[src/rtl/axil_reg_bridge_pkg.sv]
// Shared types for the AXI4-Lite register bridge: FSM state encodings and response codes.
package axil_reg_bridge_pkg;

    typedef enum logic [1:0] {
        W_IDLE = 2'b00,
        W_EXEC = 2'b01,
        W_RESP = 2'b10
    } wr_state_e;

    typedef enum logic [1:0] {
        R_IDLE = 2'b00,
        R_EXEC = 2'b01,
        R_RESP = 2'b10
    } rd_state_e;

    localparam logic [1:0] RESP_OKAY = 2'b00;

endpackage

[src/rtl/axil_reg_bridge.sv]
// AXI4-Lite slave that turns each write/read transaction into a single-cycle
// wr_en/rd_en strobe on a simple register interface. Read and write paths are independent.
module axil_reg_bridge
    import axil_reg_bridge_pkg::*;
#(
    parameter int unsigned ADDR_WIDTH = 4
) (
    input  logic                  clk,
    input  logic                  rst,
    input  logic [ADDR_WIDTH-1:0] s_axi_awaddr,
    input  logic                  s_axi_awvalid,
    output logic                  s_axi_awready,
    input  logic [31:0]           s_axi_wdata,
    input  logic [3:0]            s_axi_wstrb,
    input  logic                  s_axi_wvalid,
    output logic                  s_axi_wready,
    output logic [1:0]            s_axi_bresp,
    output logic                  s_axi_bvalid,
    input  logic                  s_axi_bready,
    input  logic [ADDR_WIDTH-1:0] s_axi_araddr,
    input  logic                  s_axi_arvalid,
    output logic                  s_axi_arready,
    output logic [31:0]           s_axi_rdata,
    output logic [1:0]            s_axi_rresp,
    output logic                  s_axi_rvalid,
    input  logic                  s_axi_rready,
    output logic [ADDR_WIDTH-1:0] wr_addr,
    output logic                  wr_en,
    output logic [31:0]           wr_data,
    output logic [3:0]            wr_strb,
    output logic [ADDR_WIDTH-1:0] rd_addr,
    output logic                  rd_en,
    input  logic [31:0]           rd_data
);

    // ---------------------------------------------------------------- write path
    wr_state_e             wstate_q, wstate_d;
    logic                  aw_got_q, aw_got_d;
    logic                  w_got_q, w_got_d;
    logic                  awready_q, awready_d;
    logic                  wready_q, wready_d;
    logic [ADDR_WIDTH-1:0] wr_addr_q;
    logic [31:0]           wr_data_q;
    logic [3:0]            wr_strb_q;
    logic                  aw_hs, w_hs;

    assign aw_hs = s_axi_awvalid & awready_q;
    assign w_hs  = s_axi_wvalid & wready_q;

    always_ff @(posedge clk) begin
        if (rst) begin
            wstate_q  <= W_IDLE;
            aw_got_q  <= 1'b0;
            w_got_q   <= 1'b0;
            awready_q <= 1'b0;
            wready_q  <= 1'b0;
        end else begin
            wstate_q  <= wstate_d;
            aw_got_q  <= aw_got_d;
            w_got_q   <= w_got_d;
            awready_q <= awready_d;
            wready_q  <= wready_d;
        end
    end

    // Readies are registered from the next state so they never depend on valid combinationally.
    always_comb begin
        wstate_d = wstate_q;
        aw_got_d = aw_got_q;
        w_got_d  = w_got_q;
        unique case (wstate_q)
            W_IDLE: begin
                if (aw_hs) aw_got_d = 1'b1;
                if (w_hs)  w_got_d  = 1'b1;
                if (aw_got_d && w_got_d) begin
                    wstate_d = W_EXEC;
                    aw_got_d = 1'b0;
                    w_got_d  = 1'b0;
                end
            end
            W_EXEC: wstate_d = W_RESP;
            W_RESP: if (s_axi_bready) wstate_d = W_IDLE;
            default: wstate_d = W_IDLE;
        endcase
        awready_d = (wstate_d == W_IDLE) && !aw_got_d;
        wready_d  = (wstate_d == W_IDLE) && !w_got_d;
    end

    always_ff @(posedge clk) begin
        if (rst) begin
            wr_addr_q <= '0;
            wr_data_q <= '0;
            wr_strb_q <= '0;
        end else begin
            if (aw_hs) wr_addr_q <= {s_axi_awaddr[ADDR_WIDTH-1:2], 2'b00};
            if (w_hs) begin
                wr_data_q <= s_axi_wdata;
                wr_strb_q <= s_axi_wstrb;
            end
        end
    end

    assign s_axi_awready = awready_q;
    assign s_axi_wready  = wready_q;
    assign s_axi_bvalid  = (wstate_q == W_RESP);
    assign s_axi_bresp   = RESP_OKAY;
    assign wr_en         = (wstate_q == W_EXEC);
    assign wr_addr       = wr_addr_q;
    assign wr_data       = wr_data_q;
    assign wr_strb       = wr_strb_q;

    // ----------------------------------------------------------------- read path
    rd_state_e             rstate_q, rstate_d;
    logic                  arready_q, arready_d;
    logic [ADDR_WIDTH-1:0] rd_addr_q;
    logic [31:0]           rdata_q;
    logic                  ar_hs;

    assign ar_hs = s_axi_arvalid & arready_q;

    always_ff @(posedge clk) begin
        if (rst) begin
            rstate_q  <= R_IDLE;
            arready_q <= 1'b0;
        end else begin
            rstate_q  <= rstate_d;
            arready_q <= arready_d;
        end
    end

    always_comb begin
        rstate_d = rstate_q;
        unique case (rstate_q)
            R_IDLE:  if (ar_hs) rstate_d = R_EXEC;
            R_EXEC:  rstate_d = R_RESP;
            R_RESP:  if (s_axi_rready) rstate_d = R_IDLE;
            default: rstate_d = R_IDLE;
        endcase
        arready_d = (rstate_d == R_IDLE);
    end

    always_ff @(posedge clk) begin
        if (rst) begin
            rd_addr_q <= '0;
            rdata_q   <= '0;
        end else begin
            if (ar_hs) rd_addr_q <= {s_axi_araddr[ADDR_WIDTH-1:2], 2'b00};
            if (rstate_q == R_EXEC) rdata_q <= rd_data;
        end
    end

    assign s_axi_arready = arready_q;
    assign s_axi_rvalid  = (rstate_q == R_RESP);
    assign s_axi_rresp   = RESP_OKAY;
    assign s_axi_rdata   = rdata_q;
    assign rd_en         = (rstate_q == R_EXEC);
    assign rd_addr       = rd_addr_q;

endmodule

[config.mk]
export PLATFORM = asap7
export DESIGN_NAME = axil_reg_bridge
export DESIGN_NICKNAME = d
export VERILOG_FILES = /design/src/rtl/axil_reg_bridge_pkg.sv /design/src/rtl/axil_reg_bridge.sv
export SDC_FILE = /design/constraint.sdc
export NUM_CORES = 1
export LEC_CHECK = 0
export ABC_CLOCK_PERIOD_IN_PS = 320
export BUFFER_PORTS_ARGS = -buffer_cell BUFx3_ASAP7_75t_R
export CELL_PAD_IN_SITES_DETAIL_PLACEMENT = 1
export CELL_PAD_IN_SITES_GLOBAL_PLACEMENT = 1
export CORE_MARGIN = 1
export CORE_UTILIZATION = 39
export CORNER = TC
export DETAILED_ROUTE_END_ITERATION = 10
export GPL_TIMING_DRIVEN = 0
export PLACE_DENSITY = 0.83
export SLEW_MARGIN = 20
export SYNTH_ARGS = -nofsm -noshare
export SYNTH_HDL_FRONTEND = slang
export SYNTH_SLANG_ARGS = --single-unit
export TNS_END_PERCENT = 100
[constraint.sdc]
# times in ps, capacitances in fF
create_clock -name clk -period 320 [get_ports clk]
set_clock_uncertainty 10 [all_clocks]
set_input_delay 16 -clock clk [delete_from_list [all_inputs] [get_ports clk]]
set_output_delay 16 -clock clk [all_outputs]
set_load 3 [all_outputs]
# [Word level (Yosys, flattened, before mapping)]
# Cells that the tools add are included.
[totals] ff_bits=81 latchBits=0 n_memories=0 mem_bits_rw=0 rom_bits=0
[op_classes] bitwise=3 n_addsub=0 magnitude_cmp=0 div=0 n_mul=0 eq_ne=4 shifts=0 reduce_logical=9 n_mux=14
[ops] operator="2-bit case mux with 3 select lines" n=2
[ops] operator="2-bit zero test" n=4
[ops] operator="1-bit two-way mux" n=8
[ops] operator="2-bit two-way mux" n=4
[ops] operator="2-bit by 1-bit == test with 1-bit output, second input constant" n=2
[ops] operator="2-bit == test, second input constant" n=2
[ops] operator="1-bit AND" n=3
[ops] operator="1-bit logical AND" n=3
[ops] operator="1-bit zero test" n=2

# [Logic depth before layout (Yosys ltp)]
# Gate-level depths: netlist of the first run.
[depth] ltp_word=8 ltp_mapped=5 mapped_depth_nobuf=3

# [Worst setup path after synthesis of the first run]
# No wires, ideal clock.
[synth_timing] path_kind="register -> register" from="reg wready_q, in the netlist s_axi_wready" to="reg wr_data_q[0], in the netlist wr_data[0]" t_arrival_ps=164.1 path_stages_with_launch=5 setup_time_ps=20.2 t_required_ps=289.8 slack_ps=125.8 path_cell_list="DFFHQNx1 > INVx2 > AND2x4 > BUFx2 > OA211x2"
[synth_between] elab_chain_cells=1
[synth_rtl] element="start, declared" line_no="axil_reg_bridge.sv:41" text="logic wready_q, wready_d;"
[synth_rtl] element="start signal, assigned" line_no="axil_reg_bridge.sv:62" text="wready_q <= wready_d;"
[synth_rtl] element="1-bit AND" line_no="axil_reg_bridge.sv:48" text="assign w_hs = s_axi_wvalid & wready_q;"
[synth_rtl] element="end signal, assigned" line_no="axil_reg_bridge.sv:97" text="wr_data_q <= s_axi_wdata;"
[synth_rtl] element="end, declared" line_no="axil_reg_bridge.sv:43" text="logic [31:0] wr_data_q;"
# No other way between the ends.
# A chain may end at the register's enable or synchronous reset.

# [Final worst setup path of the first run]
[layout_timing] from="reg rstate_q[1]" to="out s_axi_rvalid"
[layout_between] elab_chain_cells=1
[layout_rtl] element="start, declared" line_no="axil_reg_bridge.sv:113" text="rd_state_e rstate_q, rstate_d;"
[layout_rtl] element="start signal, assigned" line_no="axil_reg_bridge.sv:126" text="rstate_q <= rstate_d;"
[layout_rtl] element="2-bit == test" line_no="axil_reg_bridge.sv:153" text="assign s_axi_rvalid = (rstate_q == R_RESP);"
[layout_rtl] element="end, declared" line_no="axil_reg_bridge.sv:25" text="output logic s_axi_rvalid,"
# No other way between the ends.

==> impl_metrics.tcl, run 1 <==
set metrics [dict create \
    cap_violations 0 \
    power.leakage_nw 75.10 \
    fin_nets 720 \
    routabilityCongestion 0.5346 \
    dieHeight_um 13.18 \
    hp-start "s_axi_bready" \
    hold_depth 5 \
    ir_worst_vdd_v 0.005558 \
    cts_buffers 9 \
    postSynthCellCount 373 \
    post-route-period-util_pct 81.50 \
    nFillCells 955 \
    routed_via_density 6.286 \
    drt-total-wl_mm 1.478 \
    antennaDiodeCount 0 \
    cp-end-kind "output pin" \
    grt_remaining_overflow 0 \
    grt.total_usage_pct 10.33 \
    multi_input_area_um2 17.66 \
    sw_frac_of_total_pct 27.07 \
    grt_max_degree 13 \
    dr.first_iter.drc_count 118 \
    finalPower_mw 0.7199 \
    drv_slew 0 \
    ys_types 25 \
    power.density_nw_per_um2 9808 \
    rr_startpoint "rstate_q[1]$_SDFF_PP0_" \
    worstPathRequired_ps 294 \
    cts.clk_slew.worst_paths_ps 22 \
    fp-row-count 41 \
    internal-power_mw 0.5249 \
    num_vias 4545 \
    status "finished, final reports clean" \
    hold_end "wstate_q[1]$_SDFF_PP0_" \
    hp-class "primary input to register" \
    rsz0062_at_grt "false" \
    core_area_um2 123.1 \
    cp.arrival_ps 235 \
    netlist_area_um2 48.77 \
    finalSetupTns_ps 0 \
    ys_seq_elements 81 \
    mostFrequentLayoutCell "BUFx3" \
    layout-drive-gt1-share_pct 60.22 \
    cts_sinks 81 \
    worst_slew_pin_slew_ps 53.81 \
    critPathMaxFanout 10 \
    fin_util_pct 59.60 \
    ff2ff_setup_slack_ps 112 \
    cp-start-kind "register" \
    htreeDepth 3 \
    tritoncts "done" \
    finalSetupViolations 0 \
    port_buffers 157 \
    timing_hold_violations_final 0 \
    critPathKind "register to output pin" \
    p_sw_mw 0.1948 \
    ant_nets 0 \
    synth_top_area_share_pct 48.43 \
    start_util_pct 39.60 \
    syn2layout_area_growth_pct 50.49 \
    ys_seq_area_share_pct 48.43 \
    dieArea_um2 173.8 \
    worstRegToRegCells 4 \
    clock.fmax_ghz 3.834 \
    fin_crit_ps 260.8 \
    grt_pass1_wl_mm 2.293 \
    grt_pass1_vias 4488 \
    route.detailed.drc 0 \
    cts-root-buf "BUFx4" \
    ys_warn_count 1 \
    seqPwrFrac_pct 47.1 \
    slew_headroom_pct 83.18 \
    clock_path_buffers 2 \
    clkLatencyLatePin_ps 63 \
    pwr-share-clk_pct 26.7 \
    wl_per_cell_um 2.044 \
    layout_common_cells "BUFx3 (170), BUFx2 (107), DFFHQNx1 (81)" \
    pwr-share-comb_pct 26.2 \
    r2r-end "s_axi_rdata[6]$_SDFFE_PP0P_" \
    synthTopCellsByArea "DFFHQNx1 (48%), OA211x2 (17%), OR3x1 (13%), INVx1 (7.1%), BUFx2 (2.5%)" \
    cts_setup_buffers 0 \
    post-synth-top-area-cell "DFFHQNx1" \
    firstDrtPassIters 4 \
    dieWidth_um 13.18 \
    synth_area_per_cell_um2 0.1308 \
    dp_hpwl_um 961 \
    io_pins 170 \
    regArea_um2 23.62 \
]
==> power by group through the flow <==
stage | combinational, mW | sequential, mW | clock [mW]
floorplan | 0.102 | 0.351 | 0
global placement | 0.166 | 0.352 | 0
detailed placement | 0.167 | 0.352 | 0
CTS | 0.188 | 0.339 | 0.195
global route | 0.196 | 0.340 | 0.204
finish | 0.189 | 0.339 | 0.192
==> state kept, by name (all words and copies together), names as in the netlist <==
register	flops
wr_data	32
aw_got_q	1
wr_strb	4
s_axi_arready	1
rstate_q	2
s_axi_awready	1
rd_addr	2
w_got_q	1
wstate_q	2
s_axi_rdata	32
wr_addr	2
s_axi_wready	1
==> synthesized netlist by cell type, drive strengths merged <==
master and n:
AND2 6, AND3 1, AND4 3, AND5 1, AOI21 1, AOI211 1
AOI221 1, BUF 37, DFFHQN 81, INV 84, NAND2 2, NOR2 1
OA21 3, OA211 73, OA31 1, OAI21 2, OR3 74, TIELO 1
==> per-layer routing <==
metal	routed length [um]	global-route usage, %	vias to the layer above	part of all wire, %
M7	0	0	-	0
M6	0	0	0	0
M5	90	4.897	0	6.1
M4	144	3.977	101	9.7
M3	721	21.45	310	49
M2	522	20.33	2372	35
M1	-	-	1762	-
==> final cells by class <==
type                            count  share of cell area (%)
Clock buffer                       14                   2.225
Clock inverter                      1                 0.09932
Timing Repair Buffer              246                   27.55
Inverter                           84                   5.125
Multi-Input combinational cell    170                   24.06
Sequential cell                    81                   32.18
Tie cell                            8                  0.4768
Buffer                             37                   5.026
Tap cell                           82                   3.258
==> worst max-delay path by stage <==
stage                              endpoint                     from  slack (ps)  depth (start not counted)
2_1_floorplan       wr_data[0]$_SDFFE_PP0P_  s_axi_wready$_SDFF_PP0_         126                          4
3_3_place_gp        wr_strb[2]$_SDFFE_PP0P_  s_axi_wready$_SDFF_PP0_         120                          4
3_5_place_dp   s_axi_rdata[23]$_SDFFE_PP0P_   rstate_q[1]$_SDFF_PP0_         118                          4
4_1_cts                        s_axi_rvalid   rstate_q[1]$_SDFF_PP0_          56                          4
5_1_grt                        s_axi_rvalid   rstate_q[1]$_SDFF_PP0_          47                          4
6_report                       s_axi_rvalid   rstate_q[1]$_SDFF_PP0_          59                          4
==> logic make-up (layout without fill, tap and decap cells) <==
logic type,count (synthesis),after routing,synth area share (%)
AO/OA/AOI/OAI,82,82,20.03
buffers and inverters,121,382,15.28
flip-flops,81,81,48.43
other,1,8,0.08969
AND/OR/NAND/NOR,88,88,16.17
==> per-stage QoR <==
stage                     cell area [um2]  hold WS (ps)  setup WS (ps)  cells
after floorplan                     49.08        0.7091          125.8    380
after global placement              65.20         22.51          119.7    619
after detailed placement            65.20         22.95          118.2    619
after CTS                           73.40        0.4317          56.50    723
after global routing                73.40         1.076          47.48    723
final                               73.40         4.197          59.21    723
==> critical path, stage by stage (launching register included) <==
cell and delay [ps]:
DFFHQNx1 69, INVx2 25, BUFx3 33, AND2x2 25
BUFx3 20
==> repair_timing <==
action,in CTS,in global routing
hold endpoints to repair,80,0
resized for setup,0,0
hold buffers,89,0
No activity file was read; power rests on OpenSTA's default activity.
==> run 2, diff against run 1 <==
- ABC_CLOCK_PERIOD_IN_PS: 320 -> 250
- CORE_UTILIZATION: 39 -> 36
- PLACE_DENSITY: 0.83 -> 0.78
- clock period: 320 -> 250 ps (I/O delays scaled with it)
==> run 2 against run 1 <==
Against the previous run:
- non-clock buffer count rose by 46
- total power rose by 31%
- register-to-register slack worse by 76 ps
- utilization shrank 1.2 points
- global-route usage rose by 0.19 points
- final area grew 4.8%
- die area up 7.1%
- combinational power is 35% higher
- via count is 6.4% higher
==> impl_metrics.tcl, run 2 (synthesized netlist as in run 1, its figures left out) <==
set metrics [dict create \
    nFillCells 1040 \
    ir_worst_vdd_v 0.004902 \
    dieWidth_um 13.64 \
    dr.first_iter.drc_count 75 \
    tritoncts "done" \
    grt_pass1_vias 4802 \
    post_cts_resize_count 0 \
    power.density_nw_per_um2 12270 \
    firstDrtPassIters 4 \
    cts-root-buf "BUFx4" \
    worstPathRequired_ps 228 \
    critPathKind "register to output pin" \
    clock.fmax_ghz 4.175 \
    antennaDiodeCount 0 \
    core_area_um2 131.7 \
    drv_slew 0 \
    status "finished, final reports clean" \
    layout_common_cells "BUFx3 (176), BUFx2 (147), DFFHQNx1 (81)" \
    finalPower_mw 0.9435 \
    cp-start-kind "register" \
    post-route-period-util_pct 95.80 \
    layout-drive-gt1-share_pct 62.88 \
    routabilityCongestion 0.5418 \
    grt_remaining_overflow 0 \
    htreeDepth 3 \
    clock_path_buffers 2 \
    hp-class "primary input to register" \
    cp-end-kind "output pin" \
    finalSetupTns_ps 0 \
    drt-total-wl_mm 1.644 \
    power.leakage_nw 78.92 \
    regArea_um2 23.62 \
    wl_per_cell_um 2.132 \
    fp-row-count 42 \
    route.detailed.drc 0 \
    timing_hold_violations_final 0 \
    layout_setup_ws_ps 10.49 \
    routed_via_density 6.271 \
    dp_slack_ps 48.12 \
    syn2layout_area_growth_pct 57.73 \
    clkLatencyLatePin_ps 64 \
    grt_pass1_wl_mm 2.421 \
    num_vias 4835 \
    cts_buffers 9 \
    dieHeight_um 13.64 \
    cts_sinks 81 \
    mostFrequentLayoutCell "BUFx3" \
    start_util_pct 37.04 \
    fin_util_pct 58.43 \
    cap_violations 0 \
    slew_headroom_pct 83.81 \
    fin_nets 766 \
    port_buffers 157 \
    rsz0062_at_grt "false" \
    finalSetupViolations 0 \
    ant_nets 0 \
    fin_crit_ps 239.5 \
    cts.clk_slew.worst_paths_ps 26 \
    grt.total_usage_pct 10.52 \
    grt_max_degree 14 \
    worst_slew_pin_slew_ps 51.80 \
    cp.arrival_ps 217 \
    dp_hpwl_um 972.5 \
    io_pins 170 \
    multi_input_area_um2 17.66 \
    critPathMaxFanout 10 \
    dieArea_um2 186.0 \
]
## run 2: power by group
part	switching [mW]	internal, mW
Combinational	0.116	0.140
Sequential	0.0112	0.423
Clock	0.133	0.121
## run 2: metrics by stage
stage                     std cells  cell area (um2)  hold WS, ps
after floorplan                 380            49.08       -2.791
after global placement          621            65.26        18.83
after detailed placement        621            65.26        19.18
after CTS                       753            75.61      0.04263
after global routing            771            76.92      -0.9092
final                           771            76.92        2.200
## run 2: per-layer routing
| layer | vias up | track usage (%) | part of all wire (%) | wire (um) |
|---|---|---|---|---|
| M5 | 2 | 4.182 | 5.7 | 93 |
| M6 | 2 | 0 | 0 | 0 |
| M1 | 1854 | - | - | - |
| M7 | - | 0.1894 | 0.18 | 3 |
| M4 | 100 | 4.439 | 10 | 164 |
| M3 | 341 | 22.33 | 50 | 819 |
| M2 | 2536 | 20.16 | 34 | 563 |
## run 2: cell type report
class	instances	area share [%]
timing repair buffer	293	30.86
tie	8	0.4549
clock buffer	12	1.990
clock inverter	3	0.3222
inverter	84	4.890
tap	84	3.184
sequential	81	30.71
buffer	36	4.644
multi-input combinational	170	22.95
## run 2: path summary, 6_finish.rpt
| check | to | slack [ps] | startpoint | cells past startpoint |
|---|---|---|---|---|
| worst max-delay path | s_axi_rvalid | 10 | rstate_q[1]$_SDFF_PP0_ | 4 |
| worst min-delay path | wr_data[26]$_SDFFE_PP0P_ | 2 | s_axi_wdata[26] | 4 |
| worst max register to register | s_axi_rdata[12]$_SDFFE_PP0P_ | 36 | rstate_q[0]$_SDFF_PP0_ | 5 |
| worst min register to register | aw_got_q$_SDFF_PP0_ | 54 | aw_got_q$_SDFF_PP0_ | 1 |
## run 2: what timing repair did
| action | 4_1_cts | 5_1_grt |
|---|---|---|
| setup buffers | 3 | 3 |
| hold endpoints to repair | 81 | 16 |
| setup endpoints to repair | 2 | 3 |
| hold buffers | 114 | 16 |
## run 2: critical path, cell delays in order, from the launching register on
cell and delay [ps]:
DFFHQNx1 63, INVx2 15, BUFx3 28, AND2x2 25
BUFx3 20
==> run 3, diff against run 2 <==
- CORE_UTILIZATION: 36 -> 35
- PLACE_DENSITY: 0.78 -> 0.76
==> run 3 against run 2 <==
Against the previous run:
- register-to-register slack improved by 3 ps
- final area rose by 1.2%
- combinational power barely moved
- first-iteration DRC count rose by 17%
- largest cell class unchanged
- critical endpoint unchanged
- critical path type unchanged
- highest routed layer is now M5
- via count fell by 3.1%
==> impl_metrics.tcl, run 3 (synthesized netlist as in run 1, its figures left out) <==
set metrics [dict create \
    status "finished, final reports clean" \
    worstPathRequired_ps 228 \
    hp-class "primary input to register" \
    slew_headroom_pct 83.09 \
    cp.arrival_ps 212 \
    grt_remaining_overflow 0 \
    cts.clk_slew.worst_paths_ps 25 \
    grt_pass1_wl_mm 2.325 \
    slowest_stage "DFFHQNx1" \
    regArea_um2 23.62 \
    hold_end "wr_strb[2]$_SDFFE_PP0P_" \
    num_vias 4686 \
    post-route-period-util_pct 93.74 \
    grt_use_m2_pct 19.61 \
    multi_input_area_um2 17.66 \
    grt.total_usage_pct 9.601 \
    dieWidth_um 13.80 \
    htreeDepth 3 \
    routabilityCongestion 0.5491 \
    crit_path_frequent_cell "BUFx3" \
    critical_path.cell_chain "BUFx6f -> BUFx3 -> AND2x2 -> BUFx3" \
    dp_hpwl_um 975.9 \
    fp-row-count 43 \
    clkLatencyLatePin_ps 64 \
    dieHeight_um 13.80 \
    port_buffers 157 \
    rr_startpoint "rstate_q[0]$_SDFF_PP0_" \
    worstRegToRegCells 5 \
    timing_hold_violations_final 0 \
    clock_path_buffers 2 \
    tritoncts "done" \
    ant_nets 0 \
    fin_crit_ps 234.4 \
    drt-total-wl_mm 1.540 \
    r2r-end "s_axi_rdata[10]$_SDFFE_PP0P_" \
    nFillCells 1054 \
    grt_pass1_vias 4689 \
    ir_worst_vdd_v 0.004328 \
    firstDrtPassIters 3 \
    cts_buffers 9 \
    dieArea_um2 190.6 \
    worst_path_largest_cell_delay_ps 55 \
    hold_depth 4 \
    critPathKind "register to output pin" \
    cts-root-buf "BUFx4" \
    finalSetupTns_ps 0 \
    busiest_layer "M3" \
    crit_family "buffers and inverters" \
    wl_per_cell_um 1.967 \
    ff2ff_setup_slack_ps 40 \
    cap_violations 0 \
    start_util_pct 35.68 \
    rsz0062_at_grt "false" \
    drv_slew 0 \
    power.density_nw_per_um2 12350 \
    power.leakage_nw 79.82 \
    hp-start "s_axi_wstrb[2]" \
    route.detailed.drc 0 \
    antennaDiodeCount 0 \
    dr.first_iter.drc_count 88 \
    cp-end-kind "output pin" \
    grt_max_degree 13 \
    mostFrequentLayoutCell "BUFx3" \
    layout_setup_ws_ps 15.64 \
    finalSetupViolations 0 \
    io_pins 170 \
    gr-usage-m4_pct 2.907 \
    critPathMaxFanout 10 \
    cts_sinks 81 \
    cp_num_buf_inv 3 \
    dp_slack_ps 46.86 \
    fin_nets 776 \
    gr-usage-m3_pct 19.71 \
    clock.fmax_ghz 4.267 \
    core_area_um2 136.7 \
    layout-drive-gt1-share_pct 63.41 \
    layout_common_cells "BUFx3 (176), BUFx2 (158), DFFHQNx1 (81)" \
    finalPower_mw 0.9618 \
    cp-start-kind "register" \
    worst_slew_pin_slew_ps 54.11 \
    syn2layout_area_growth_pct 59.64 \
    routed_via_density 5.985 \
]
-- run 3: area by class of cell --
class,count,share of cell area (%)
repair buffers,303,31.42
flip-flops and latches,81,30.34
multi-input cells,170,22.68
inverters,84,4.831
plain buffers,36,4.588
well taps,86,3.221
clock buffers,15,2.472
tie cells,8,0.4494
-- run 3: worst reg2reg max path, stage delays in order (launching register included) --
cell,delay [ps]
DFFHQNx1,55
BUFx6f,22
BUFx3,22
BUFx3,27
OR3x1,33
OA211x2,35
-- run 3: per-layer routing --
layer / part of all wire (%) / routed length [um] / up-vias
M5: 6.2 / 96 / 0
M2: 37 / 571 / 2431
M3: 49 / 753 / 279
M1: - / - / 1874
M6: 0 / 0 / 0
M4: 7.7 / 119 / 102
M7: 0 / 0 / -
-- run 3: where the power goes --
group | total (mW) | internal (mW) | switching (mW)
sequential | 0.434 | 0.423 | 0.0109
combinational | 0.256 | 0.142 | 0.115
clock | 0.272 | 0.143 | 0.129
total | 0.962 | 0.707 | 0.254
-- run 3: metrics by stage --
stage	instance area, um2	utilization (%)	hold slack (ps)	instances
floorplan	49.08	-	-2.791	380
global placement	65.32	47.79	19.15	623
detailed placement	65.32	47.79	19.54	623
CTS	76.25	55.79	0.01879	761
global route	77.86	56.97	0.05093	783
finish	77.86	56.97	3.833	783
-- run 3: how the worst max path moves through the flow --
stage | startpoint | to | slack [ps] | cells after the start
after floorplan | s_axi_wready$_SDFF_PP0_ | wr_data[0]$_SDFFE_PP0P_ | 56 | 4
after global placement | s_axi_wready$_SDFF_PP0_ | wr_strb[2]$_SDFFE_PP0P_ | 49 | 4
after detailed placement | rstate_q[1]$_SDFF_PP0_ | s_axi_rdata[8]$_SDFFE_PP0P_ | 47 | 4
after CTS | rstate_q[1]$_SDFF_PP0_ | s_axi_rvalid | 0.4 | 4
after global routing | rstate_q[0]$_SDFF_PP0_ | s_axi_rvalid | 4 | 4
final | rstate_q[0]$_SDFF_PP0_ | s_axi_rvalid | 16 | 4
-- run 3: timing repair --
| action | CTS | global route |
|---|---|---|
| setup endpoints to repair | 2 | 3 |
| pin swaps | 0 | 1 |
| gates resized for setup | 0 | 0 |
| setup buffers | 3 | 3 |
| endpoints found under the hold margin | 81 | 20 |
| hold buffers | 120 | 20 |
